$ cat config.mk
export PLATFORM = asap7
export DESIGN_NAME = alu_mdu
export DESIGN_NICKNAME = d
export VERILOG_FILES = /design/src/rtl/alu_pkg.sv /design/src/rtl/muldiv_core.sv /design/src/rtl/alu_mdu.sv
export SDC_FILE = /design/constraint.sdc
export NUM_CORES = 1
export LEC_CHECK = 0
export BUFFER_PORTS_ARGS = -buffer_cell BUFx4_ASAP7_75t_R
export CAP_MARGIN = 20
export CORE_MARGIN = 0.5
export CORE_UTILIZATION = 35
export CORNER = TC
export DETAILED_ROUTE_END_ITERATION = 10
export GPL_TIMING_DRIVEN = 0
export REMOVE_ABC_BUFFERS = 1
export SYNTH_ARGS = -nofsm -noshare
export SYNTH_HDL_FRONTEND = slang
export SYNTH_HIERARCHICAL = 1
export SYNTH_MINIMUM_KEEP_SIZE = 0
export SYNTH_SLANG_ARGS = --single-unit
$ cat constraint.sdc
# times in ps, capacitances in fF
create_clock -name i_clk -period 1725 [get_ports i_clk]
set_clock_uncertainty 5 [all_clocks]
set_input_delay 0 -clock i_clk [delete_from_list [all_inputs] [get_ports i_clk]]
set_output_delay 0 -clock i_clk [all_outputs]
set_load 1 [all_outputs]
$ cat src/rtl/alu_pkg.sv
// Shared encodings for the sequential ALU with RV32M multiply/divide.
package alu_pkg;

    localparam int unsigned OPSEL_W = 3;

    // Base-op selector
    localparam logic [OPSEL_W-1:0] OP_ADD     = 3'b000;
    localparam logic [OPSEL_W-1:0] OP_SLL     = 3'b001;
    localparam logic [OPSEL_W-1:0] OP_SLT     = 3'b010;
    localparam logic [OPSEL_W-1:0] OP_SLT_ALT = 3'b011;
    localparam logic [OPSEL_W-1:0] OP_XOR     = 3'b100;
    localparam logic [OPSEL_W-1:0] OP_SR      = 3'b101;
    localparam logic [OPSEL_W-1:0] OP_OR      = 3'b110;
    localparam logic [OPSEL_W-1:0] OP_AND     = 3'b111;

    // M-extension funct3
    localparam logic [OPSEL_W-1:0] F3_MUL    = 3'b000;
    localparam logic [OPSEL_W-1:0] F3_MULH   = 3'b001;
    localparam logic [OPSEL_W-1:0] F3_MULHSU = 3'b010;
    localparam logic [OPSEL_W-1:0] F3_MULHU  = 3'b011;
    localparam logic [OPSEL_W-1:0] F3_DIV    = 3'b100;
    localparam logic [OPSEL_W-1:0] F3_DIVU   = 3'b101;
    localparam logic [OPSEL_W-1:0] F3_REM    = 3'b110;
    localparam logic [OPSEL_W-1:0] F3_REMU   = 3'b111;

    typedef enum logic [1:0] {
        ST_IDLE = 2'b00,
        ST_MUL  = 2'b01,
        ST_DIV  = 2'b10,
        ST_DONE = 2'b11
    } state_e;

endpackage

$ cat src/rtl/muldiv_core.sv
// Iterative shift-add multiplier and restoring divider sharing one 2*XLEN register.
module muldiv_core
    import alu_pkg::*;
#(
    parameter int unsigned XLEN = 32
) (
    input  logic               i_clk,
    input  logic               i_rst,
    input  logic               i_start,
    input  logic [OPSEL_W-1:0] i_funct3,
    input  logic [XLEN-1:0]    i_op1,
    input  logic [XLEN-1:0]    i_op2,
    output logic               o_special_c,
    output logic [XLEN-1:0]    o_special_result_c,
    output logic               o_last_c,
    output logic [XLEN-1:0]    o_result_c
);

    localparam int unsigned SHW = $clog2(XLEN);
    localparam int unsigned CW  = SHW + 1;
    localparam logic [XLEN-1:0] MIN_INT = {1'b1, {(XLEN-1){1'b0}}};

    logic                  is_div;
    logic                  sgn1;
    logic                  sgn2;
    logic                  neg1;
    logic                  neg2;
    logic [XLEN-1:0]       mag1;
    logic [XLEN-1:0]       mag2;

    // acc_q: {high product, multiplier} for MUL*, {remainder, quotient} for DIV*
    logic [2*XLEN-1:0]     acc_q;
    logic [XLEN-1:0]       opb_q;
    logic [OPSEL_W-1:0]    f3_q;
    logic                  neg_q_q;
    logic                  neg_r_q;
    logic [CW-1:0]         cnt_q;

    logic [XLEN:0]         add_sum;
    logic [XLEN:0]         div_shift;
    logic [XLEN:0]         div_trial;
    logic                  div_ge;
    logic [2*XLEN-1:0]     acc_nxt;
    logic [2*XLEN-1:0]     prod_fix;
    logic [XLEN-1:0]       quo;
    logic [XLEN-1:0]       rem;

    // Operand signedness and magnitudes
    assign is_div = i_funct3[2];
    assign sgn1   = is_div ? ~i_funct3[0] : (i_funct3 != F3_MULHU);
    assign sgn2   = is_div ? ~i_funct3[0] : ~i_funct3[1];
    assign neg1   = sgn1 & i_op1[XLEN-1];
    assign neg2   = sgn2 & i_op2[XLEN-1];
    assign mag1   = neg1 ? -i_op1 : i_op1;
    assign mag2   = neg2 ? -i_op2 : i_op2;

    // Divide-by-zero and signed overflow finish without iterating
    always_comb begin
        o_special_c        = 1'b0;
        o_special_result_c = '0;
        if (is_div && (i_op2 == '0)) begin
            o_special_c        = 1'b1;
            o_special_result_c = i_funct3[1] ? i_op1 : '1;
        end else if (is_div && !i_funct3[0] && (i_op1 == MIN_INT) && (i_op2 == '1)) begin
            o_special_c        = 1'b1;
            o_special_result_c = i_funct3[1] ? '0 : MIN_INT;
        end
    end

    // One iteration step of either unit
    always_comb begin
        add_sum   = {1'b0, acc_q[2*XLEN-1:XLEN]} + (acc_q[0] ? {1'b0, opb_q} : '0);
        div_shift = acc_q[2*XLEN-1:XLEN-1];
        div_trial = div_shift - {1'b0, opb_q};
        div_ge    = ~div_trial[XLEN];
        if (f3_q[2]) begin
            acc_nxt = {(div_ge ? div_trial[XLEN-1:0] : div_shift[XLEN-1:0]),
                       acc_q[XLEN-2:0], div_ge};
        end else begin
            acc_nxt = {add_sum, acc_q[XLEN-1:1]};
        end
    end

    // Sign fix and result select, applied to the final step's value
    always_comb begin
        prod_fix = neg_q_q ? -acc_nxt : acc_nxt;
        quo      = acc_nxt[XLEN-1:0];
        rem      = acc_nxt[2*XLEN-1:XLEN];
        if (f3_q[2]) begin
            if (f3_q[1]) begin
                o_result_c = neg_r_q ? -rem : rem;
            end else begin
                o_result_c = neg_q_q ? -quo : quo;
            end
        end else if (f3_q == F3_MUL) begin
            o_result_c = prod_fix[XLEN-1:0];
        end else begin
            o_result_c = prod_fix[2*XLEN-1:XLEN];
        end
    end

    assign o_last_c = (cnt_q == CW'(1));

    always_ff @(posedge i_clk) begin
        if (i_rst) begin
            acc_q   <= '0;
            opb_q   <= '0;
            f3_q    <= '0;
            neg_q_q <= 1'b0;
            neg_r_q <= 1'b0;
            cnt_q   <= '0;
        end else if (i_start) begin
            acc_q   <= {{XLEN{1'b0}}, (is_div ? mag1 : mag2)};
            opb_q   <= is_div ? mag2 : mag1;
            f3_q    <= i_funct3;
            neg_q_q <= neg1 ^ neg2;
            neg_r_q <= neg1;
            cnt_q   <= CW'(XLEN);
        end else if (cnt_q != '0) begin
            acc_q   <= acc_nxt;
            cnt_q   <= cnt_q - CW'(1);
        end
    end

endmodule

$ cat src/rtl/alu_mdu.sv
// Execute-stage ALU: registered single-cycle base ops plus iterative RV32M behind valid/ready.
module alu_mdu
    import alu_pkg::*;
#(
    parameter int unsigned XLEN = 32
) (
    input  logic               i_clk,
    input  logic               i_rst,
    input  logic               i_valid,
    output logic               o_ready,
    input  logic               i_mext,
    input  logic [OPSEL_W-1:0] i_opsel,
    input  logic               i_sub,
    input  logic               i_unsigned,
    input  logic               i_arith,
    input  logic [XLEN-1:0]    i_op1,
    input  logic [XLEN-1:0]    i_op2,
    output logic               o_valid,
    output logic [XLEN-1:0]    o_result,
    output logic               o_eq,
    output logic               o_slt
);

    localparam int unsigned SHW = $clog2(XLEN);

    state_e            state_q;
    state_e            state_d;
    logic              can_accept;
    logic              accept;
    logic              busy;
    logic [SHW-1:0]    shamt;
    logic              op_eq;
    logic              op_lt;
    logic [XLEN-1:0]   base_res;
    logic              pend_eq_q;
    logic              pend_slt_q;

    logic              core_start;
    logic              core_special_c;
    logic [XLEN-1:0]   core_special_res_c;
    logic              core_last_c;
    logic [XLEN-1:0]   core_result_c;

    assign can_accept = (state_q == ST_IDLE) || (state_q == ST_DONE);
    assign o_ready    = can_accept & ~i_rst;
    assign accept     = i_valid & o_ready;
    assign busy       = (state_q == ST_MUL) || (state_q == ST_DIV);
    assign core_start = accept & i_mext & ~core_special_c;

    assign shamt = i_op2[SHW-1:0];
    assign op_eq = (i_op1 == i_op2);
    assign op_lt = i_unsigned ? (i_op1 < i_op2) : ($signed(i_op1) < $signed(i_op2));

    // Base-op datapath
    always_comb begin
        base_res = '0;
        case (i_opsel)
            OP_ADD:             base_res = i_sub ? (i_op1 - i_op2) : (i_op1 + i_op2);
            OP_SLL:             base_res = i_op1 << shamt;
            OP_SLT, OP_SLT_ALT: base_res = XLEN'(op_lt);
            OP_XOR:             base_res = i_op1 ^ i_op2;
            OP_SR:              base_res = i_arith ? XLEN'($signed(i_op1) >>> shamt)
                                                   : (i_op1 >> shamt);
            OP_OR:              base_res = i_op1 | i_op2;
            OP_AND:             base_res = i_op1 & i_op2;
            default:            base_res = '0;
        endcase
    end

    // Next-state logic
    always_comb begin
        state_d = state_q;
        case (state_q)
            ST_IDLE, ST_DONE: begin
                if (accept) begin
                    if (!i_mext || core_special_c) begin
                        state_d = ST_DONE;
                    end else if (i_opsel[2]) begin
                        state_d = ST_DIV;
                    end else begin
                        state_d = ST_MUL;
                    end
                end else begin
                    state_d = ST_IDLE;
                end
            end
            ST_MUL, ST_DIV: begin
                if (core_last_c) begin
                    state_d = ST_DONE;
                end
            end
            default: state_d = ST_IDLE;
        endcase
    end

    always_ff @(posedge i_clk) begin
        if (i_rst) begin
            state_q <= ST_IDLE;
            o_valid <= 1'b0;
        end else begin
            state_q <= state_d;
            o_valid <= (state_d == ST_DONE);
        end
    end

    // Result registers; compare flags of an iterative op wait for its result
    always_ff @(posedge i_clk) begin
        if (i_rst) begin
            o_result   <= '0;
            o_eq       <= 1'b0;
            o_slt      <= 1'b0;
            pend_eq_q  <= 1'b0;
            pend_slt_q <= 1'b0;
        end else if (accept && (!i_mext || core_special_c)) begin
            o_result <= i_mext ? core_special_res_c : base_res;
            o_eq     <= op_eq;
            o_slt    <= op_lt;
        end else if (accept) begin
            pend_eq_q  <= op_eq;
            pend_slt_q <= op_lt;
        end else if (busy && core_last_c) begin
            o_result <= core_result_c;
            o_eq     <= pend_eq_q;
            o_slt    <= pend_slt_q;
        end
    end

    muldiv_core #(
        .XLEN (XLEN)
    ) u_core (
        .i_clk              (i_clk),
        .i_rst              (i_rst),
        .i_start            (core_start),
        .i_funct3           (i_opsel),
        .i_op1              (i_op1),
        .i_op2              (i_op2),
        .o_special_c        (core_special_c),
        .o_special_result_c (core_special_res_c),
        .o_last_c           (core_last_c),
        .o_result_c         (core_result_c)
    );

endmodule

==> out/results.ini, run 1 <==
[setup_path]
cp_slowest_cell=AND3x1
rr_worst_depth=21
start_kind=input port
worstPathCellList=BUFx4 > OR5x1 > OR5x1 > OR5x1 > OR3x1 > OR4x1 > OR4x1 > OR3x1 > OR5x1 > OR3x1 > OR2x2 > NOR2x1 > AND3x1 > AO21x2 > OR3x1 > INVx2 > BUFx16f > INVx2 > BUFx16f > AND3x1 > AO221x1 > AOI21x1
end_kind=register
cp_max_fo=89
required_ps=1790
critPathKind=input port to register
crit_end=u_core/acc_q[0]$_SDFFE_PP0P_
r2r_start=u_core/opb_q[0]$_SDFFE_PP0P_
startpoint=i_op2[2]
cp.arrival_ps=1273
slowest_delay_ps=131
r2r-end=o_result[22]$_SDFFE_PP0P_
r2r_slack_ps=734

[power_and_ir_drop]
ir_drop_mv=1.16
power.internal_mw=0.678
seqPwrFrac_pct=14.9
comb_power_share_pct=73.9
p_per_area_nw_per_um2=2630
power.switching_mw=0.555
clkPwrFrac_pct=11.2
switching_share_pct=45.0
p_leak_nw=416

[cells_and_area]
postLayoutCellArea_um2=469
num-fill-cells=6341
areaGrowthSynthToFinish_pct=3.48
antennaDiodeCount=0
drive_gt1_share_pct=45.0
final_cells=4330
final_core_util_pct=36.4
fin_nets=4062

[placement]
dp_cells=4208
place_area_um2=453
dpl.hpwl_mm=11.1
numPortBuffers=109
place.gp.congestion=0.658
pre_cts_ws_ps=433

[synthesis]
synth_area_leaders=DFFHQNx1 9.4%, AO21x1 9.1%, XNOR2x2 8.7%
syn_area_per_cell_um2=0.110
yosys.area_share.simple_pct=28.2
synthArstFlopShare_pct=0
synthAdderAreaFrac_pct=2.20
synth_cells=4108
ys.flop_type=DFFHQNx1
synth_compound_area_share_pct=39.6
ys_seq_area_share_pct=9.39
ys_warn_count=33
synth-seq-cells=146
yosysTopAreaCell=DFFHQNx1
synth_comb_area_leader=compound AO/OA/AOI/OAI gates
synth_cell_type_count=47
yosysTopAreaCellShare_pct=9.39
synth_xor_area_share_pct=12.4
syn-cell-area_um2=454

[route]
dr.pass1.iters=4
wl_m4_mm=1.43
dr_total_vias=40200
wl_mm=14.3
ant_nets=0
drc_errors=0
route.m3.wl_mm=7.15
wl_per_cell_um=3.31
wl_m2_mm=5.46
via_per_inst=9.28
drt_iter0_drc=1113

[clocking]
clockRootBuffer=BUFx8
clkSlewWorstSetupHoldPaths_ps=15
cts.sinks=146
cts_tree=done
ctsResizeCount=0
clk_latency_ps=86
cts-buffers-inserted=17
cts_buffer_depth=2
h-tree-depth=4

[die]
die_width_um=37.0
ios=110
die_height_um=37.0
initial_core_util_pct=35.2
rows=133
design.core.area_um2=1290
die_area_um2=1370

[global_route]
grt_pass1_vias=33700
grtUsageTotal_pct=12.2
grt_pass1_wl_mm=20.5
grt_max_degree=144
overflow=0

[sta]
fin_crit_sh_pct=70.1
period_needed_ps=1209
slew_headroom_pct=2.55
max_freq_ghz=0.827
setup_viol=0
setup_slack_ps=516
rsz0062_at_grt=false
slew_viol_final=0
hold_violations=0
worstMarginPinSlew_ps=312

[outcome]
status=finished, final reports clean

[run]
drv_cap=0

[hold_path]
hold_class=input port to register

## metal layers
layer	part of all wire, %	track usage [%]
M2	38	29.4
M5	1.8	1.58
M4	10	1.92
M3	50	25.4
M6	0.10	0.332
M7	0.063	0.208
## logic make-up after synthesis
kind of cell / after synthesis
AO/OA/AOI/OAI: 1544
AND/OR/NAND/NOR: 1415
buffers and inverters: 578
XOR/XNOR: 351
flip-flops: 146
adder cells (fa/ha/maj): 74
## synth_stat cells (27+ instances only)
library cell / number
AOI211x1: 63
AOI21x1: 65
BUFx3: 39
XOR2x2: 95
AND2x2: 332
AND4x1: 65
AO32x1: 58
AO31x2: 27
AO21x1: 473
DFFHQNx1: 146
OR3x1: 160
OR4x1: 33
OAI21x1: 92
OA211x2: 290
XNOR2x2: 247
MAJx2: 70
AO221x1: 69
OR2x2: 133
INVx1: 214
NAND2x1: 237
AND3x1: 217
OA21x2: 265
NOR2x1: 180
BUFx2: 316
## layout by cell type, fill, tap and decap left out, drive strengths merged, types with 63 or more instances in the layout
master  instances
AND2          332
INV           224
NAND2         237
XOR2           95
NOR2          180
OA211         290
OAI21          92
AOI211         63
OR3           160
AND3          217
OA21          265
AO21          474
MAJ            70
AND4           67
AOI21          65
AO221          69
DFFHQN        146
BUF           239
XNOR2         256
OR2           133
## power groups by stage
stage	Combinational, mW	Sequential [mW]	Clock, mW
6_report	0.912	0.183	0.138
5_1_grt	0.940	0.185	0.142
4_1_cts	0.900	0.183	0.139
3_5_place_dp	0.891	0.186	0
2_1_floorplan	0.737	0.185	0
3_3_place_gp	0.878	0.194	0
## final cells by class
| class | instances | area (µm²) | share of cell area, % |
|---|---|---|---|
| multi-input cells | 3384 | 374 | 79.7 |
| flip-flops and latches | 146 | 42.6 | 9.08 |
| clock buffers | 20 | 6.25 | 1.33 |
| clock inverters | 12 | 2.16 | 0.460 |
| well taps | 333 | 9.71 | 2.07 |
| repair buffers | 219 | 24.9 | 5.31 |
| inverters | 216 | 9.55 | 2.03 |
## flip-flops by register name, indices dropped and copies added, names as in the netlist
| signal | flops |
|---|---|
| pend_slt_q | 1 |
| u_core/opb_q | 32 |
| u_core/acc_q | 64 |
| o_valid | 1 |
| u_core/cnt_q | 6 |
| u_core/neg_r_q | 1 |
| u_core/f3_q | 3 |
| o_eq | 1 |
| o_result | 32 |
| state_q | 2 |
| pend_eq_q | 1 |
| o_slt | 1 |
| u_core/neg_q_q | 1 |
## critical path, delay by kind of cell
kind | cells | cell delay, ps
compound gates | 3 | 128
buf+inv | 5 | 246
simple gates | 14 | 816
## stage by stage
stage	setup TNS (ps)	hold slack, ps	total power [mW]
final	0	4.07	1.23
after global routing	0	5.02	1.27
after CTS	0	0.0647	1.22
after detailed placement	0	50.6	1.08
after global placement	-1541	50.2	1.07
after floorplan	0	-10.3	0.922
## timing repair
item,4_1_cts,5_1_grt
setup buffers,0,0
hold buffers,83,1
endpoints found under the hold margin,74,1
## how the worst min path moves through the flow
stage              start                             to  slack [ps]  depth (start not counted)
6_report           i_rst   u_core/opb_q[3]$_SDFFE_PP0P_           4                          3
5_1_grt         i_op1[3]   u_core/opb_q[3]$_SDFFE_PP0P_           5                          4
4_1_cts        i_op2[10]  u_core/acc_q[10]$_SDFFE_PP0P_        0.06                          5
3_5_place_dp     i_valid          state_q[1]$_SDFF_PP0_          51                          4
3_3_place_gp     i_valid          state_q[1]$_SDFF_PP0_          50                          4
2_1_floorplan      i_rst          state_q[0]$_SDFF_PP0_         -10                          1
No activity file was read; power rests on OpenSTA's default activity.
==> inputs of run 2 (changes only) <==
Clock period 1725 ps to 1012 ps, I/O delays scaled along.
==> out/results.ini, run 2 (same netlist as run 1, synthesis figures left out) <==
[sta]
rsz0062_at_grt=false
hold_violations=0  ; unchanged
slew_viol_final=72  ; +72
setup_viol=0  ; unchanged
timing.hold.ws_ps=5.04  ; +0.970 ps
max_freq_ghz=0.996
slew_headroom_pct=-24.9  ; -27 points
worstMarginPinSlew_ps=400  ; +88.0 ps
fin_crit_sh_pct=99.2
period_needed_ps=1004

[global_route]
grtUsageTotal_pct=12.2  ; about the same
grt_max_degree=144  ; unchanged
grt_pass1_vias=33700  ; +0.033%
overflow=0  ; unchanged
grt_pass1_wl_mm=20.5  ; about the same

[cells_and_area]
regMostFlops=u_core/acc_q
top_regs=u_core/acc_q: 64 flops, o_result: 32 flops, u_core/opb_q: 32 flops
fin_nets=4059  ; -0.074%
largest_register_ffs=64  ; unchanged
antennaDiodeCount=0  ; unchanged
drive_gt1_share_pct=45.1  ; about the same
layout_common_cells=473 x AO21x1, 332 x AND2x2, 290 x OA211x2
final_common_cell=AO21x1
num-fill-cells=6339  ; -0.032%
final_cells=4327  ; -0.069%
areaGrowthSynthToFinish_pct=3.36

[die]
die_area_um2=1370  ; unchanged
rows=133  ; unchanged
die_height_um=37.0  ; unchanged
initial_core_util_pct=35.2  ; unchanged
ios=110  ; unchanged
design.core.area_um2=1290  ; unchanged
die_width_um=37.0  ; unchanged

[setup_path]
r2r_slack_ps=23  ; -711 ps
start_kind=input port
required_ps=1077  ; -713 ps
critPathTopFamily=simple AND/OR/NAND/NOR gates
worstPathCellList=BUFx6f > OR5x1 > OR5x1 > OR5x1 > OR3x1 > OR4x1 > OR4x1 > OR3x1 > OR5x1 > OR3x1 > OR2x2 > NOR2x1 > AND3x4 > AO21x2 > OR3x1 > INVx3 > BUFx16f > INVx3 > BUFx16f > AND3x4 > AO221x1 > AOI21x1
critPathKind=input port to register
end_kind=register
cp_slowest_cell=OR5x1
cp_max_fo=143  ; +61%
timing.critical_path.buf_inv=5  ; unchanged
slowest_delay_ps=84  ; -48 ps
cp.arrival_ps=1069  ; -205 ps

[route]
wl_m2_mm=5.42  ; -0.77%
dr.pass1.iters=5  ; +1
wl_per_cell_um=3.31  ; +0.17%
drc_errors=0  ; unchanged
dr_total_vias=40300  ; +0.26%
ant_nets=0  ; unchanged
via_per_inst=9.31  ; +0.33%
route.m3.wl_mm=7.17  ; +0.34%
drt_iter0_drc=1052  ; -5.5%
wl_mm=14.3  ; +0.10%
wl_m4_mm=1.45  ; +1.0%

[clocking]
cts_tree=done
h-tree-depth=4  ; unchanged
cts-buffers-inserted=17  ; unchanged
clk_latency_ps=86  ; about the same
clockRootBuffer=BUFx8
clkSlewWorstSetupHoldPaths_ps=15  ; about the same
cts.sinks=146  ; unchanged
cts_buffer_depth=2  ; unchanged

[placement]
numPortBuffers=109  ; unchanged
dp_cells=4208  ; unchanged
place.gp.congestion=0.658  ; unchanged
dpl.hpwl_mm=11.1  ; unchanged

[hold_path]
hold_class=input port to register

[power_and_ir_drop]
ir_drop_mv=1.97  ; +70%
p_per_area_nw_per_um2=4480  ; +71%
p_leak_nw=415  ; -0.23%

[run]
drv_cap=0  ; unchanged

[outcome]
status=finished with violations
violations=slew limit

[run 2: cell types whose count changed in the layout (fill, tap and decap cells not counted)]
cell and change:
AND3x1 -2, AND3x4 +2, BUFx2 -1, BUFx24 -2
BUFx4 -2, BUFx5 +1, BUFx6f +1, INVx2 -2
INVx3 +2, NOR2x1 -1, NOR2x2 +1
[run 2: routing by layer]
metal | vias to the layer above | global-route usage, % | share of wire (%)
M3 | 2688 | 25.4 | 50
M6 | 2 | 0.332 | 0.16
M2 | 22800 | 29.4 | 38
M5 | 6 | 1.58 | 1.9
M4 | 158 | 1.92 | 10
M1 | 14600 | - | -
M7 | - | 0.208 | 0.063
[run 2: cell type report]
| cell class | instances | area [µm²] | share of cell area (%) |
|---|---|---|---|
| Multi-Input combinational cell | 3384 | 374 | 79.9 |
| Sequential cell | 146 | 42.6 | 9.10 |
| Timing Repair Buffer | 216 | 24.1 | 5.13 |
| Tap cell | 333 | 9.71 | 2.07 |
| Inverter | 216 | 9.58 | 2.04 |
| Clock buffer | 20 | 6.25 | 1.33 |
| Clock inverter | 12 | 2.16 | 0.460 |
[run 2: worst reg2reg max path: stages (launching register included)]
cell and delay (ps):
DFFHQNx1 73, INVx1 26, AND2x2 29, FAx1 34, MAJx2 37, MAJx2 28
AO21x1 32, AO211x2 53, AOI211x1 120, OR3x1 107, AO221x1 70, NOR2x1 30
AND3x1 38, AND4x1 52, AO21x1 30, XNOR2x2 36, AO221x1 32, NOR2x1 18
OR2x2 26, AO221x1 35, AO221x1 30, OA211x2 31
[run 2: what timing repair did]
action                     4_1_cts  5_1_grt
hold endpoints to repair        74        0
hold buffers                    83        0
setup endpoints to repair       91       31
setup buffers                    0        0
gates resized for setup          8        4
cloned                           0        0
[run 2: final timing paths]
check	startpoint	endpoint	cells past startpoint
min reg2reg	u_core/acc_q[2]$_SDFFE_PP0P_	u_core/acc_q[2]$_SDFFE_PP0P_	1
min	i_rst	u_core/opb_q[3]$_SDFFE_PP0P_	3
max	i_op2[1]	u_core/acc_q[0]$_SDFFE_PP0P_	22
max reg2reg	u_core/opb_q[0]$_SDFFE_PP0P_	o_result[22]$_SDFFE_PP0P_	21
[run 2: report_power, final]
group	switching (mW)	total (mW)	internal [mW]
Combinational	0.783	1.55	0.771
Sequential	0.0683	0.312	0.244
Clock	0.0947	0.235	0.140
Total	0.946	2.10	1.16
[run 2: stage by stage]
stage | total power [mW] | cell area (µm²) | TNS [ps] | util, % | setup slack (ps)
6_report | 2.10 | 469 | 0 | 36.4 | 8.13
4_1_cts | 2.08 | 468 | 0 | 36.3 | 12.2
3_5_place_dp | 1.84 | 453 | -19671 | 35.2 | -280
2_1_floorplan | 1.57 | 426 | -19549 | - | -324
3_3_place_gp | 1.83 | 447 | -77689 | 34.7 | -827
5_1_grt | 2.16 | 469 | 0 | 36.4 | 2.74
==> inputs of run 3 (changes only) <==
Settings changed: GPL_TIMING_DRIVEN 0 to unset.
==> out/results.ini, run 3 (same netlist as run 1, synthesis figures left out) <==
[cells_and_area]
layout_common_cells=473 x AO21x1, 332 x AND2x2, 290 x OA211x2
regMostFlops=u_core/acc_q
seqCellArea_um2=42.6  ; unchanged
areaGrowthSynthToFinish_pct=2.54
final_cells=4337  ; +0.23%
antennaDiodeCount=0  ; unchanged
drive_gt1_share_pct=45.1  ; about the same
top_regs=u_core/acc_q: 64 flops, o_result: 32 flops, u_core/opb_q: 32 flops
num-fill-cells=6423  ; +1.3%
multi_input_area_um2=374  ; about the same
largest_register_ffs=64  ; unchanged
final_common_cell=AO21x1
fin_nets=4069  ; +0.25%

[global_route]
grt_pass1_vias=33800  ; +0.46%
top_usage_layer=M2
overflow=0  ; unchanged
grtUsagem2_pct=29.8  ; +0.41 points
grt_pass1_wl_mm=20.9  ; +2.0%
grtUsageTotal_pct=12.5  ; +0.29 points
grtUsagem3_pct=26.0  ; +0.53 points
m4_usage_pct=2.20  ; +0.28 points
grt_max_degree=143  ; -0.69%

[clocking]
ctsResizeCount=0  ; -8
cts-buffers-inserted=17  ; unchanged
clkSlewWorstSetupHoldPaths_ps=15  ; about the same
clockRootBuffer=BUFx8
cts_tree=done
cts_setup_buffers=0  ; unchanged
h-tree-depth=4  ; unchanged
holdBufCountCts=76  ; -8.4%
clk_latency_ps=85  ; -2 ps
cts.sinks=146  ; unchanged
cts_buffer_depth=2  ; unchanged

[sta]
rsz0062_at_grt=false
slew_headroom_pct=-11.1  ; +14 points
slew_viol_final=53  ; -26%
worstMarginPinSlew_ps=355  ; -44.4 ps
setup_viol=0  ; unchanged
timing.hold.ws_ps=7.70  ; +2.66 ps
fin_crit_sh_pct=89.5  ; -9.7 points
hold_violations=0  ; unchanged
period_needed_ps=905  ; -98.4 ps
max_freq_ghz=1.10  ; +11%

[hold_path]
min_path_cells=5  ; +2
hold_class=input port to register

[run]
drv_cap=0  ; unchanged

[placement]
dp_cells=4229  ; +0.50%
numPortBuffers=109  ; unchanged
place.gp.congestion=0.657  ; -0.24%
dpl.hpwl_mm=11.5  ; +3.8%

[power_and_ir_drop]
power.internal_mw=1.13  ; -1.9%
finalPower_mw=2.09  ; -0.63%
ir_drop_mv=1.72  ; -13%
p_per_area_nw_per_um2=4490  ; +0.16%
p_leak_nw=405  ; -2.6%
power.switching_mw=0.955  ; +0.90%
clkPwrFrac_pct=11.0  ; -0.2 points
switching_share_pct=45.7  ; +0.69 points
seqPwrFrac_pct=15.0  ; about the same
comb_power_share_pct=74.0  ; about the same

[route]
via_per_inst=9.35  ; +0.34%
wl_mm=14.7  ; +2.6%
dr_total_vias=40500  ; +0.58%
ant_nets=0  ; unchanged
drc_errors=0  ; unchanged
dr.pass1.iters=4  ; -1
drt_iter0_drc=1154  ; +9.7%
wl_per_cell_um=3.39  ; +2.3%

[setup_path]
cp_max_fo=16  ; -89%
rr_worst_depth=21  ; unchanged
cp.arrival_ps=969  ; -99 ps
slowest_delay_ps=92  ; +9 ps
start_kind=register
worstPathCellList=INVx1 > AND2x2 > FAx1 > MAJx2 > MAJx2 > AO21x1 > AO211x2 > AND3x1 > OA31x2 > AO221x1 > OA211x2 > AND3x1 > AND4x1 > AO21x1 > XNOR2x2 > AO221x1 > NOR2x1 > OR2x2 > AO221x1 > AO221x1 > OA211x2
cp_common_cell=AO221x1
required_ps=1076  ; about the same
end_kind=register
critPathKind=register to register
cp_slowest_cell=AND3x1

[die]
ios=110  ; unchanged
initial_core_util_pct=35.2  ; unchanged
die_width_um=37.0  ; unchanged
rows=133  ; unchanged
design.core.area_um2=1290  ; unchanged
die_height_um=37.0  ; unchanged
die_area_um2=1370  ; unchanged

[outcome]
status=finished with violations
violations=slew limit

-- run 3: worst max-delay path: cells and delay by family, from the launching register on --
family / cells / cell delay, ps
xor+xnor: 1 / 35
simple gates: 6 / 279
compound gates: 10 / 369
flops: 1 / 71
buf+inv: 1 / 25
fa+ha+maj: 3 / 95
-- run 3: path summary, 6_finish.rpt --
kind	from	slack, ps	to
worst max register to register	u_core/opb_q[0]$_SDFFE_PP0P_	107	o_result[22]$_SDFFE_PP0P_
worst max-delay path	u_core/opb_q[0]$_SDFFE_PP0P_	107	o_result[22]$_SDFFE_PP0P_
worst min register to register	u_core/acc_q[2]$_SDFFE_PP0P_	56	u_core/acc_q[2]$_SDFFE_PP0P_
worst min-delay path	i_op2[23]	8	u_core/acc_q[23]$_SDFFE_PP0P_
-- run 3: power groups by stage --
stage / sequential [mW] / clock (mW) / combinational [mW]
final: 0.313 / 0.230 / 1.55
after CTS: 0.312 / 0.230 / 1.53
after global routing: 0.316 / 0.237 / 1.59
after detailed placement: 0.317 / 0 / 1.51
after floorplan: 0.315 / 0 / 1.26
after global placement: 0.317 / 0 / 1.51
-- run 3: layout make-up --
class / instances / area share [%]
Clock buffer: 21 / 1.30
Clock inverter: 11 / 0.542
Inverter: 216 / 2.05
Multi-Input combinational cell: 3384 / 80.4
Sequential cell: 146 / 9.17
Tap cell: 333 / 2.09
Timing Repair Buffer: 226 / 4.42
-- run 3: metrics by stage --
step           setup WS [ps]  setup TNS (ps)  instance area (µm²)  utilization (%)
2_1_floorplan           -324          -19549                  426                -
3_3_place_gp             119               0                  451             35.0
3_5_place_dp             113               0                  451             35.0
4_1_cts                  125               0                  465             36.1
5_1_grt                 94.5               0                  465             36.1
6_report                 107               0                  465             36.1
-- run 3: per-layer routing --
layer,vias up,routed length [µm]
M7,-,9
M6,2,3
M5,4,343
M4,195,1620
M3,3073,7300
M2,22600,5430
M1,14600,-
